<file path="config.mk">
export PLATFORM = asap7
export DESIGN_NAME = alu_seq_ctrl
export DESIGN_NICKNAME = d
export VERILOG_FILES = /design/src/rtl/alu_seq_pkg.sv /design/src/rtl/alu_seq_ctrl_onehot_dec.sv /design/src/rtl/alu_seq_ctrl.sv
export SDC_FILE = /design/constraint.sdc
export NUM_CORES = 1
export LEC_CHECK = 0
export BUFFER_PORTS_ARGS = -buffer_cell BUFx2_ASAP7_75t_R
export CAP_MARGIN = 40
export CORE_ASPECT_RATIO = 1.1
export CORE_MARGIN = 0.5
export CORE_UTILIZATION = 49
export CORNER = BC
export CTS_CLUSTER_SIZE = 25
export DETAILED_ROUTE_END_ITERATION = 7
export GPL_TIMING_DRIVEN = 0
export PLACE_DENSITY = 0.92
export SYNTH_ARGS = -nofsm -noshare
export SYNTH_HDL_FRONTEND = slang
export SYNTH_SLANG_ARGS = --single-unit
</file>
<file path="constraint.sdc">
# times in ps, capacitances in fF
create_clock -name clk -period 150 [get_ports clk]
set_input_delay 15 -clock clk [delete_from_list [all_inputs] [get_ports clk]]
set_output_delay 15 -clock clk [all_outputs]
set_load 5 [all_outputs]
</file>
<file path="src/rtl/alu_seq_pkg.sv">
// Shared opcode, state and decode definitions for the ALU instruction sequencer.
// Imported by the sequencer top and any datapath block that decodes the same opcodes.
package alu_seq_pkg;

    localparam logic [2:0] OP_ADD = 3'd0;
    localparam logic [2:0] OP_SUB = 3'd1;
    localparam logic [2:0] OP_AND = 3'd2;
    localparam logic [2:0] OP_OR  = 3'd3;
    localparam logic [2:0] OP_XOR = 3'd4;
    localparam logic [2:0] OP_NOT = 3'd5;
    localparam logic [2:0] OP_CMP = 3'd6;
    localparam logic [2:0] OP_LDI = 3'd7;

    typedef enum logic [1:0] {
        S_IDLE = 2'd0,
        S_READ = 2'd1,
        S_EXEC = 2'd2,
        S_WB   = 2'd3
    } state_t;

    // True for opcodes whose ALU result is written back to rd.
    function automatic logic is_alu_write(input logic [2:0] op);
        return (op != OP_CMP) && (op != OP_LDI);
    endfunction

endpackage

</file>
<file path="src/rtl/alu_seq_ctrl_onehot_dec.sv">
// Enabled binary-to-one-hot decoder for register-file write selects.
// Addresses with no matching output bit decode to all zero.
module onehot_dec #(
    parameter int ADDR_W   = 2,
    parameter int NUM_REGS = 4
) (
    input  logic                i_en,
    input  logic [ADDR_W-1:0]   i_addr,
    output logic [NUM_REGS-1:0] o_onehot
);

    genvar gi;
    generate
        for (gi = 0; gi < NUM_REGS; gi++) begin : g_bit
            assign o_onehot[gi] = i_en && (i_addr == ADDR_W'(gi));
        end
    endgenerate

endmodule

</file>
<file path="src/rtl/alu_seq_ctrl.sv">
// Multi-cycle sequencer stepping the 4-bit ALU datapath through READ, EXEC and WB.
// Outputs are a Moore decode of state and the instruction latched at accept.
module alu_seq_ctrl
    import alu_seq_pkg::*;
#(
    parameter int NUM_REGS = 4,
    parameter int ADDR_W   = 2,
    parameter int DATA_W   = 4
) (
    input  logic                clk,
    input  logic                reset,
    input  logic                instr_valid,
    output logic                instr_ready,
    input  logic [2:0]          instr_op,
    input  logic [ADDR_W-1:0]   instr_rd,
    input  logic [ADDR_W-1:0]   instr_rs1,
    input  logic [ADDR_W-1:0]   instr_rs2,
    input  logic [DATA_W-1:0]   instr_imm,
    output logic [ADDR_W-1:0]   rf_raddr_a,
    output logic [ADDR_W-1:0]   rf_raddr_b,
    output logic                opnd_le,
    output logic [2:0]          alu_op,
    output logic                res_le,
    input  logic                alu_z,
    input  logic                alu_c,
    output logic                flag_z,
    output logic                flag_c,
    output logic                wb_src,
    output logic [DATA_W-1:0]   wb_imm,
    output logic [NUM_REGS-1:0] rf_wsel,
    output logic                done
);

    state_t              r_state;
    state_t              w_state_next;
    logic [2:0]          r_op;
    logic [ADDR_W-1:0]   r_rd;
    logic [ADDR_W-1:0]   r_rs1;
    logic [ADDR_W-1:0]   r_rs2;
    logic [DATA_W-1:0]   r_wb_imm;
    logic                r_flag_z;
    logic                r_flag_c;
    logic                w_ready;
    logic                w_accept;
    logic                w_wsel_en;

    always_ff @(posedge clk) begin
        if (reset) begin
            r_state  <= S_IDLE;
            r_op     <= '0;
            r_rd     <= '0;
            r_rs1    <= '0;
            r_rs2    <= '0;
            r_wb_imm <= '0;
            r_flag_z <= 1'b0;
            r_flag_c <= 1'b0;
        end else begin
            r_state <= w_state_next;
            if (w_accept) begin
                r_op  <= instr_op;
                r_rd  <= instr_rd;
                r_rs1 <= instr_rs1;
                r_rs2 <= instr_rs2;
                if (instr_op == OP_LDI) begin
                    r_wb_imm <= instr_imm;
                end
            end
            // Flags follow the ALU result of every op that passes through EXEC.
            if (r_state == S_EXEC) begin
                r_flag_z <= alu_z;
                r_flag_c <= alu_c;
            end
        end
    end

    always_comb begin
        w_state_next = r_state;
        w_ready      = 1'b0;
        w_accept     = 1'b0;
        w_wsel_en    = 1'b0;
        rf_raddr_a   = '0;
        rf_raddr_b   = '0;
        opnd_le      = 1'b0;
        alu_op       = 3'd0;
        res_le       = 1'b0;
        wb_src       = 1'b0;
        done         = 1'b0;

        case (r_state)
            S_IDLE: begin
                w_ready  = !reset;
                w_accept = instr_valid && w_ready;
                if (w_accept) begin
                    w_state_next = (instr_op == OP_LDI) ? S_WB : S_READ;
                end
            end
            S_READ: begin
                rf_raddr_a   = r_rs1;
                rf_raddr_b   = r_rs2;
                opnd_le      = !reset;
                w_state_next = S_EXEC;
            end
            S_EXEC: begin
                alu_op       = r_op;
                res_le       = !reset;
                w_state_next = S_WB;
            end
            S_WB: begin
                // Reset gating here guarantees no register write in a reset cycle.
                w_wsel_en    = (is_alu_write(r_op) || (r_op == OP_LDI)) && !reset;
                wb_src       = (r_op == OP_LDI);
                done         = !reset;
                w_state_next = S_IDLE;
            end
            default: begin
                w_state_next = S_IDLE;
            end
        endcase
    end

    onehot_dec #(
        .ADDR_W   (ADDR_W),
        .NUM_REGS (NUM_REGS)
    ) u_wsel_dec (
        .i_en     (w_wsel_en),
        .i_addr   (r_rd),
        .o_onehot (rf_wsel)
    );

    assign instr_ready = w_ready;
    assign flag_z      = r_flag_z;
    assign flag_c      = r_flag_c;
    assign wb_imm      = r_wb_imm;

endmodule
</file>
==> results of run 1 <==
-- cell type report --
cell class / count / area [sq um]
Buffer: 7 / 0.816
Sequential cell: 17 / 4.97
Fill cell: 131 / 5.32
Inverter: 24 / 1.18
Tap cell: 38 / 1.11
Clock buffer: 4 / 0.452
Multi-Input combinational cell: 57 / 6.27
Timing Repair Buffer: 58 / 4.81
-- metal layers --
metal	global-route usage	up-vias	share of wire
M4	0.0330	19	0.086
M6	0	0	0
M2	0.195	610	0.37
M5	0.0397	0	0.032
M7	0	-	0
M3	0.180	81	0.51
M1	-	491	-
-- through the flow --
| step | area [sq um] | setup slack (ps) | power, uW | cells | hold WS (ps) |
|---|---|---|---|---|---|
| 2_1_floorplan | 13.0 | 1.55 | 274 | 105 | 20.8 |
| 4_1_cts | 18.9 | -35.0 | 442 | 199 | 0.335 |
| 3_5_place_dp | 16.8 | -10.5 | 299 | 180 | 27.0 |
| 5_1_grt | 19.6 | -42.8 | 464 | 205 | 1.51 |
| 6_report | 19.6 | -37.5 | 454 | 205 | 1.99 |
| 3_3_place_gp | 16.8 | -9.21 | 297 | 180 | 26.7 |
-- flip-flops by register name, indices dropped and copies added, names as in the netlist --
signal and count:
wb_imm 4, r_state 2, r_rd 2, flag_c 1, r_rs1 2, r_op 3
flag_z 1, r_rs2 2
-- cell families (layout without fill, tap and decap cells) --
family | count (synthesis) | after routing
DFF | 17 | 17
and+or+nand+nor | 28 | 28
AOI/OAI and AO/OA | 29 | 29
buffers and inverters | 31 | 93
-- final timing paths --
path / from / end / depth (start not counted) / slack, ps
worst min-delay path: reset / wb_imm[3]$_SDFFE_PP0P_ / 3 / 2
worst max register to register: r_state[1]$_SDFFE_PP0P_ / r_op[2]$_SDFFE_PP0P_ / 5 / -3
worst max-delay path: r_state[1]$_SDFFE_PP0P_ / rf_wsel[3] / 5 / -38
worst min register to register: wb_imm[0]$_SDFFE_PP0P_ / wb_imm[0]$_SDFFE_PP0P_ / 1 / 42
-- worst register-to-register path: stages, from the launching register on --
cell and delay (ps):
DFFHQNx1 45, BUFx6f 15, BUFx3 18, AND4x2 36, BUFx6f 17, AO21x2 16
-- report_power, final --
part / total, uW / internal, uW / switching [uW]
sequential: 194 / 187 / 7.43
clock: 128 / 72.0 / 56.3
combinational: 131 / 67.7 / 63.7
total: 454 / 326 / 128
-- timing repair --
| action | CTS | global route |
|---|---|---|
| endpoints found under the setup margin | 16 | 29 |
| endpoints found under the hold margin | 10 | 2 |
| gates cloned | 0 | 1 |
| gates resized for setup | 26 | 8 |
| setup buffers | 8 | 3 |
| pin swaps | 4 | 6 |
| hold buffers | 7 | 2 |
-- cells in the final DEF (no fill, tap or decap), types with 2 or more instances in the layout --
master    count
INVx1        21
BUFx3        26
AOI221x1      4
AND3x1       14
AO21x2        9
BUFx2        35
AND4x1        5
BUFx6f        7
OR3x1         2
OA211x2      13
AO21x1        2
DFFHQNx1     16
==> qor.log, run 1 <==
INFO  synthesis      synth_top_area_frac=0.382
INFO  synthesis      synthFlopType=DFFHQNx1
INFO  synthesis      synthXorXnorAreaFrac=0
INFO  cts            longest_clk_path_bufs=2
INFO  cts            worst_skew_late_latency=33ps
INFO  routing        detailroute.wirelength.m4=24um
INFO  worst_setup_path critPathCaptureType=output port
INFO  die            coreArea=24.9squm
INFO  routing        drt-total-wl=279um
INFO  worst_setup_path critical_path.top_delay_family=simple AND/OR/NAND/NOR gates
INFO  synthesis      synth_commonest_cells=INVx1 (22), DFFHQNx1 (17), AND3x1 (14), OA211x2 (13), AO21x2 (9)
INFO  synthesis      syn_avg_cell_area=0.124squm
INFO  timing         worst_pin_slew=29.2ps
INFO  synthesis      syn-instance-count=105
INFO  timing         setup_tns_after_final_layout=-390ps
INFO  timing         grt_setup_unrepaired=true
INFO  synthesis      synth.yosys.warnings=1
INFO  synthesis      synth_simple_gate_area_share=0.205
INFO  die            die_span_in_y=6.40um
INFO  placed_design  dp_hpwl=185um
INFO  job            cap_violations=0
INFO  worst_setup_path worst-path-buf-inv=2
INFO  worst_setup_path cp_slowest_stage_delay=44ps
INFO  global_route   grt_first_pass_wirelength=450um
INFO  timing         max_freq=5330MHz
INFO  synthesis      synth_largest_area_cell=DFFHQNx1
INFO  finish         layout.core_utilization=0.787
INFO  cts            clock_tree.htree_level_count=1
INFO  cts            cts_buffers=3
INFO  timing         report.final.slew_viol_count=0
INFO  routing        route.detailed.wl_per_inst=1.36um
INFO  routing        m2Wirelength=103um
INFO  timing         finClkSkew=1.70ps
INFO  synthesis      synth_area_leaders=DFFHQNx1 (38%), OA211x2 (12%), AND3x1 (9.4%)
INFO  finish         num_antenna_cells=0
INFO  power          leakagePower=0.0131uW
INFO  routing        drc=0
INFO  timing         timing.final.crit_period=188ps
INFO  routing        average_vias_per_placed_instance=5.86
INFO  finish         area.growth.synth_to_final=51.0%
INFO  power          power.density=23100mW/mm^2
INFO  worst_setup_path worstPathCellList=BUFx6f -> OR3x1 -> AOI21x1 -> AND3x1 -> BUFx3
INFO  synthesis      synth.net_count=123
INFO  synthesis      syn_area=13.0squm
INFO  worst_setup_path crit_path_top_delay_cell=DFFHQNx1
INFO  synthesis      synth_cell_types=21
INFO  timing         maxSlewHeadroom=0.909
INFO  die            boundaryPins=40
INFO  routing        drt.antenna.violating_nets=0
INFO  worst_setup_path cp-start-kind=flop
INFO  die            die_area=37.8squm
INFO  synthesis      sequential_cell_area_fraction_in_the_yosys_report=0.382
INFO  worst_setup_path criticalPathCategory=reg2out
INFO  timing         final_hold_viol_count=0
INFO  cts            cts_sinks=17
INFO  synthesis      synth_most_common_cell=INVx1
INFO  worst_setup_path timing.critical_path.fanout_max=4
INFO  timing         fin_crit_sh=1.25
INFO  power          power.ir.vdd_worst=0.00841V
INFO  finish         drive_above_1_share=0.581
INFO  die            initial_utilization=0.521
INFO  routing        routed-via-count=1201
INFO  finish         final_nets=186
INFO  status         outcome=complete, but fails checks
INFO  global_route   grt_pass1_vias=1178
INFO  synthesis      async_flop_share=0
INFO  global_route   grt_max_degree=11
INFO  routing        drtPass1Iterations=2
INFO  die            die_width=5.91um
INFO  timing         finalWorstSetupSlack=-37.5ps
INFO  synthesis      yosys.area_share.adder=0
INFO  timing         final-setup-viol-count=25
INFO  worst_setup_path worst_ep_required_time=135ps
INFO  synthesis      synth_comb_area_leader=compound AO/OA/AOI/OAI gates
INFO  status         violations=setup timing
INFO  global_route   overall_track_demand_over_capacity_in_global_routing=0.0911
INFO  placed_design  number_of_i_o_port_buffers=37
INFO  cts            clk_pin_slew_worst_paths=23ps
INFO  synthesis      post_synthesis_compound_gate_area_fraction=0.273
INFO  cts            root_buffer=BUFx2
INFO  routing        detailroute.wirelength.m3=141um
INFO  synthesis      ys_seq_elements=17
INFO  worst_setup_path timing.critical_path.arrival=173ps
INFO  cts            cts_tree=done
INFO  global_route   grt-ovfl-total=0
INFO  hold_path      worst_hold_check_path_type=in2reg
INFO  routing        drt-initial-drc-count=19
INFO  die            rows=19
INFO  placed_design  gp_congestion=0.491
No activity file was read; power rests on OpenSTA's default activity.
==> run 2, diff against run 1 <==
==> constraint.sdc (replaced) <==
# times in ps, capacitances in fF
create_clock -name clk -period 150 [get_ports clk]
set_input_delay 7.5 -clock clk [delete_from_list [all_inputs] [get_ports clk]]
set_output_delay 7.5 -clock clk [all_outputs]
set_load 5 [all_outputs]
==> run 2 against run 1 <==
  * The run still ends with setup timing unresolved
  * Sequential power barely moved
  * Die area did not move
  * Combinational power rose by 5%
  * Utilization rose by 3.2 points
  * Clock power barely moved
  * Final area rose by 4.1%
  * Final cell count rose by 5.4%
  * Global-route usage rose by 0.63 points
  * Worst hold slack improved by 2.8 ps
  * Critical path type unchanged
==> qor.log, run 2 (synthesized netlist as in run 1, its figures left out) <==
INFO  die            rows=19
INFO  die            initial_utilization=0.521
INFO  timing         final-setup-viol-count=23
INFO  global_route   grt-ovfl-total=0
INFO  timing         fin_crit_sh=1.20
INFO  finish         area.growth.synth_to_final=57.1%
INFO  global_route   grt_max_degree=11
INFO  timing         timing.final.crit_period=180ps
INFO  routing        drt.antenna.violating_nets=0
INFO  placed_design  cell_area_placed=16.8squm
INFO  global_route   overall_track_demand_over_capacity_in_global_routing=0.0974
INFO  finish         final_cell_mix=BUFx2 (46), BUFx3 (26), INVx1 (21)
INFO  routing        drtPass1Iterations=2
INFO  worst_setup_path timing.critical_path.fanout_max=4
INFO  finish         largest_register_ffs=4
INFO  cts            clk_pin_slew_worst_paths=22ps
INFO  die            die_span_in_y=6.40um
INFO  placed_design  number_of_i_o_port_buffers=37
INFO  timing         finalWorstSetupSlack=-29.7ps
INFO  finish         layout_commonest_cell=BUFx2
INFO  routing        drt-initial-drc-count=27
INFO  worst_setup_path reg2reg_to=r_rd[0]$_SDFFE_PP0P_
INFO  routing        route.detailed.wl_per_inst=1.41um
INFO  die            coreArea=24.9squm
INFO  worst_setup_path cp_slowest_stage_delay=44ps
INFO  routing        routed-via-count=1264
INFO  worst_setup_path worst_r2r_startpoint=r_state[1]$_SDFFE_PP0P_
INFO  finish         drive_above_1_share=0.607
INFO  finish         layout.core_utilization=0.819
INFO  power          power.share.sequential=0.420
INFO  status         outcome=complete, but fails checks
INFO  finish         num_antenna_cells=0
INFO  hold_path      worstHoldStart=alu_c
INFO  cts            cts_buffers=3
INFO  cts            worst_skew_late_latency=33ps
INFO  worst_setup_path crit_cells=5
INFO  power          switching_share=0.283
INFO  timing         max_freq=5560MHz
INFO  hold_path      min_delay_worst_endpoint=flag_c$_SDFFE_PP0P_
INFO  worst_setup_path worst-path-buf-inv=2
INFO  routing        average_vias_per_placed_instance=5.85
INFO  worst_setup_path timing.critical_path.arrival=172ps
INFO  status         violations=setup timing
INFO  worst_setup_path setup.worst_path.start=r_state[1]$_SDFFE_PP0P_
INFO  die            boundaryPins=40
INFO  timing         grt_setup_unrepaired=true
INFO  placed_design  dp_hpwl=185um
INFO  finish         final_cell_area=20.4squm
INFO  finish         final_nets=197
INFO  timing         setup_tns_after_final_layout=-263ps
INFO  hold_path      worst_hold_check_path_type=in2reg
INFO  global_route   grt_first_pass_wirelength=474um
INFO  power          power.density=22600mW/mm^2
INFO  die            die_area=37.8squm
INFO  power          cellInternalPower=331uW
INFO  hold_path      hold_path_depth=3
INFO  cts            cts_sinks=17
INFO  worst_setup_path crit_path_top_delay_cell=DFFHQNx1
INFO  worst_setup_path worstPathCellList=BUFx6f -> OR3x1 -> AOI21x1 -> AND3x1 -> BUFx3
INFO  die            die_width=5.91um
INFO  power          power.ir.vdd_worst=0.0109V
INFO  job            cap_violations=0
INFO  timing         final_hold_viol_count=0
INFO  timing         finClkSkew=1.40ps
INFO  worst_setup_path cp-start-kind=flop
INFO  routing        drc=0
INFO  timing         report.final.slew_viol_count=0
INFO  cts            longest_clk_path_bufs=2
INFO  worst_setup_path critical_path.top_delay_family=simple AND/OR/NAND/NOR gates
INFO  placed_design  gp_congestion=0.491
INFO  power          power.combinational.fraction=0.299
INFO  worst_setup_path reg2regPathDepth=5
INFO  cts            root_buffer=BUFx2
INFO  power          leakagePower=0.0135uW
INFO  timing         maxSlewHeadroom=0.910
INFO  timing         worst_pin_slew=28.9ps
INFO  cts            clock_tree.htree_level_count=1
INFO  global_route   grt_pass1_vias=1246
INFO  cts            cts_tree=done
INFO  power          share_clk_of_total_power=0.280
INFO  worst_setup_path criticalPathCategory=reg2out
INFO  worst_setup_path worst_ep_required_time=143ps
INFO  routing        drt-total-wl=304um
INFO  worst_setup_path ff2ff_setup_slack=-2ps
INFO  power          p_sw=130uW
INFO  worst_setup_path critPathCaptureType=output port
## run 2: cell types whose count changed in the layout (fill, tap and decap cells not counted), sizes merged
| cell | delta |
|---|---|
| BUF | +11 |
## run 2: how the worst max path moves through the flow
| stage | endpoint | slack, ps |
|---|---|---|
| 2_1_floorplan | r_op[0]$_SDFFE_PP0P_ | 8 |
| 3_3_place_gp | rf_wsel[3] | -2 |
| 3_5_place_dp | rf_wsel[2] | -3 |
| 4_1_cts | rf_wsel[2] | -27 |
| 5_1_grt | rf_wsel[2] | -35 |
| 6_report | rf_wsel[3] | -30 |
## run 2: layout make-up
class / instances / area, sq um
fill: 123 / 4.52
timing repair buffer: 69 / 5.61
buffer: 7 / 0.816
tap: 38 / 1.11
clock buffer: 4 / 0.452
multi-input combinational: 57 / 6.27
inverter: 24 / 1.18
sequential: 17 / 4.97
## run 2: power by group through the flow
stage	logic, uW	registers [uW]	clock network [uW]
finish	138	194	129
global route	142	195	134
CTS	125	194	128
detailed placement	97.7	201	0
global placement	96.7	201	0
floorplan	73.5	200	0
## run 2: routing by layer
metal  share of wire  vias to the layer above  track usage  wire [um]
M1                 -                      513            -          -
M2              0.35                      641        0.201        106
M3              0.54                       91        0.205        163
M4             0.089                       19       0.0341         27
M5             0.023                        0       0.0363          7
M6                 0                        0            0          0
M7                 0                        -            0          0
## run 2: worst reg2reg max path: cells and delay by family (launching register included)
family	cells	stage delay, ps
flops	1	45
compound gates	1	16
buf+inv	3	50
simple gates	1	36
## run 2: stage by stage
| step | setup slack [ps] | hold WS [ps] | cells | power [uW] |
|---|---|---|---|---|
| floorplan | 8.31 | 13.3 | 105 | 274 |
| global placement | -1.71 | 19.2 | 180 | 297 |
| detailed placement | -2.98 | 19.5 | 180 | 299 |
| CTS | -27.5 | 4.82 | 211 | 447 |
| global route | -35.0 | 3.63 | 216 | 471 |
| finish | -29.7 | 4.81 | 216 | 461 |
## run 2: repair_timing
| item | in CTS | in global routing |
|---|---|---|
| setup endpoints to repair | 16 | 29 |
| cloned | 0 | 1 |
| endpoints found under the hold margin | 16 | 0 |
| gates resized for setup | 25 | 8 |
| pin swaps | 4 | 5 |
| setup buffers | 7 | 4 |
| hold buffers | 20 | 0 |
==> run 3, diff against run 2 <==
SYNTH_HIERARCHICAL = 1   (was not set)
SYNTH_MINIMUM_KEEP_SIZE = 0   (was not set)
==> run 3 against run 2 <==
  * The flow still finishes with violations (setup timing)
  * Global-route usage increased by 0.067 points
  * Sequential share of layout area decreased by 0.43 points
  * Non-clock buffer count decreased by 3
  * Clock skew increased by 0.43 ps
  * Via count decreased by 1.2%
  * Maximum frequency decreased by 4.2%
  * Register-to-register slack got worse by 3 ps
  * Sequential power about the same
  * Critical path type unchanged
  * Flip-flop and latch count unchanged
==> qor.log, run 3 <==
INFO  status         outcome=complete, but fails checks
INFO  status         violations=setup timing
INFO  timing         final-setup-viol-count=27
INFO  finish         final_nets=195
INFO  synthesis      synth.net_count=124
INFO  routing        drt.antenna.violating_nets=0
INFO  placed_design  number_of_i_o_port_buffers=39
INFO  global_route   grt_pass1_vias=1243
INFO  job            cap_violations=0
INFO  synthesis      post_synthesis_compound_gate_area_fraction=0.244
INFO  synthesis      syn_avg_cell_area=0.122squm
INFO  synthesis      synth_commonest_cells=INVx1 (19), DFFHQNx1 (17), OA211x2 (16), AND3x1 (13), AO21x2 (9)
INFO  synthesis      sequential_cell_area_fraction_in_the_yosys_report=0.383
INFO  timing         fin_crit_sh=1.25
INFO  routing        m2Wirelength=102um
INFO  cts            worst_skew_late_latency=32ps
INFO  routing        average_vias_per_placed_instance=5.84
INFO  die            coreArea=24.7squm
INFO  cts            clk_pin_slew_worst_paths=21ps
INFO  worst_setup_path worst-path-buf-inv=3
INFO  synthesis      synth.yosys.warnings=33
INFO  finish         final_cell_area=20.8squm
INFO  cts            cts_tree=done
INFO  routing        routed-via-count=1249
INFO  placed_design  cell_area_placed=17.3squm
INFO  hold_path      worst_hold_check_path_type=in2reg
INFO  finish         area.growth.synth_to_final=60.7%
INFO  finish         fillerInstances=126
INFO  die            initial_utilization=0.525
INFO  synthesis      syn_area=12.9squm
INFO  cts            clock_tree.htree_level_count=1
INFO  die            die_width=5.90um
INFO  finish         drive_above_1_share=0.682
INFO  placed_design  gp_congestion=0.502
INFO  global_route   grt_max_degree=11
INFO  global_route   grt_first_pass_wirelength=477um
INFO  cts            cts_buffers=3
INFO  synthesis      synth_area_leaders=DFFHQNx1 (38%), OA211x2 (14%), AND3x1 (8.8%)
INFO  power          power.density=20800mW/mm^2
INFO  worst_setup_path crit_path_top_delay_cell=DFFHQNx2
INFO  finish         largest_register_ffs=4
INFO  worst_setup_path timing.critical_path.arrival=180ps
INFO  finish         final_cell_mix=BUFx2 (47), INVx1 (17), OA211x2 (16), BUFx3 (16), DFFHQNx1 (16)
INFO  synthesis      synth_comb_area_leader=compound AO/OA/AOI/OAI gates
INFO  timing         maxSlewHeadroom=0.906
INFO  cts            longest_clk_path_bufs=2
INFO  synthesis      yosys.area_share.adder=0
INFO  die            die_span_in_y=6.39um
INFO  timing         grt_setup_unrepaired=true
INFO  synthesis      synth_simple_gate_area_share=0.232
INFO  timing         finClkSkew=1.83ps
INFO  global_route   overall_track_demand_over_capacity_in_global_routing=0.0981
INFO  die            die_area=37.7squm
INFO  routing        drt-initial-drc-count=22
INFO  timing         worst_pin_slew=30.2ps
INFO  placed_design  dp_hpwl=199um
INFO  timing         max_freq=5330MHz
INFO  cts            cts_sinks=17
INFO  timing         final_hold_viol_count=0
INFO  routing        drtPass1Iterations=2
INFO  worst_setup_path timing.critical_path.fanout_max=4
INFO  power          leakagePower=0.0152uW
INFO  global_route   grt-ovfl-total=0
INFO  routing        detailroute.wirelength.m3=167um
INFO  worst_setup_path critPathCaptureType=output port
INFO  timing         timing.final.crit_period=188ps
INFO  synthesis      async_flop_share=0
INFO  timing         report.final.slew_viol_count=0
INFO  worst_setup_path criticalPathCategory=reg2out
INFO  routing        route.detailed.wl_per_inst=1.46um
INFO  worst_setup_path worstPathCellList=BUFx6f -> OR3x1 -> INVx2 -> OA21x2 -> AND3x4 -> BUFx6f
INFO  placed_design  post-place-ws=-24.4ps
INFO  die            boundaryPins=40
INFO  worst_setup_path critical_path.top_delay_family=flip-flops
INFO  synthesis      synth_top_area_frac=0.383
INFO  synthesis      ys_seq_elements=17
INFO  worst_setup_path cp-start-kind=flop
INFO  synthesis      synth_cell_types=23
INFO  timing         finalWorstSetupSlack=-37.6ps
INFO  worst_setup_path cpMostUsedCell=BUFx6f
INFO  worst_setup_path worst_ep_required_time=143ps
INFO  power          power.ir.vdd_worst=0.0107V
INFO  finish         num_antenna_cells=0
INFO  synthesis      synthFlopType=DFFHQNx1
INFO  routing        drc=0
INFO  die            rows=19
INFO  cts            root_buffer=BUFx2
INFO  synthesis      synth_most_common_cell=INVx1
INFO  routing        detailroute.wirelength.m4=29um
INFO  synthesis      synthXorXnorAreaFrac=0
INFO  synthesis      syn-instance-count=106
INFO  worst_setup_path cp_slowest_stage_delay=47ps
INFO  synthesis      synth_largest_area_cell=DFFHQNx1
INFO  finish         layout_commonest_cell=BUFx2
INFO  routing        drt-total-wl=313um
[run 3: cell types whose count changed after synthesis, sizes merged, moves of 2 or more]
cell / change
AND4: -5
AOI221: -4
OA211: +3
OR5: +3
AND2: +2
AND3: +2
OR2: +2
[run 3: logic make-up (layout without fill, tap and decap cells)]
kind of cell	after synthesis	count (layout)
compound gates	29	29
buf+inv	30	100
flops	17	17
simple gates	30	30
[run 3: worst paths after layout]
| path | slack (ps) | from | end | cells after the start |
|---|---|---|---|---|
| max reg2reg | -5 | r_state[1]$_SDFFE_PP0P_ | r_rd[1]$_SDFFE_PP0P_ | 7 |
| min | 3 | instr_op[2] | r_op[2]$_SDFFE_PP0P_ | 3 |
| min reg2reg | 52 | wb_imm[1]$_SDFFE_PP0P_ | wb_imm[1]$_SDFFE_PP0P_ | 2 |
| max | -38 | r_state[0]$_SDFFE_PP0P_ | rf_wsel[1] | 6 |
[run 3: final cells by class]
class	instances	area (sq um)	area share
multi-input cells	59	6.63	0.319
repair buffers	66	5.76	0.277
flip-flops and latches	17	4.97	0.239
inverters	23	1.20	0.0575
well taps	38	1.11	0.0533
plain buffers	7	0.816	0.0393
clock buffers	4	0.292	0.0140
[run 3: where the power goes]
group / switching [uW] / internal [uW] / leakage [uW] / total, uW
clock: 54.2 / 35.7 / 0.000174 / 89.8
combinational: 71.1 / 80.6 / 0.0122 / 152
sequential: 4.52 / 187 / 0.00281 / 191
[run 3: worst min-delay path, stage by stage]
cell and delay (ps):
BUFx2 10, BUFx2 14, AO21x2 16
[run 3: metal layers]
metal  vias to the layer above  part of all wire  track usage
M7                           -                 0            0
M6                           0                 0            0
M5                           0             0.042       0.0386
M4                          27             0.093       0.0341
M3                          97              0.53        0.213
M2                         620              0.33        0.192
M1                         505                 -            -
[run 3: timing repair]
item                                    CTS  global route
gates cloned                              0             1
endpoints found under the setup margin   15            30
gates resized for setup                  42             6
pin swaps                                 4            15
hold endpoints to repair                 11             0
hold buffers                             17             0
setup buffers                             6             4
[run 3: through the flow]
step                      utilization  power (uW)  cells  hold WS [ps]  setup TNS [ps]
after global placement          0.702         306    183          25.0           -94.7
after CTS                       0.827         424    210          3.08            -281
after detailed placement        0.702         308    183          25.0           -96.8
after floorplan                     -         280    106          13.3           -47.1
final                           0.843         433    214          2.52            -387
after global routing            0.843         440    214          2.28            -480
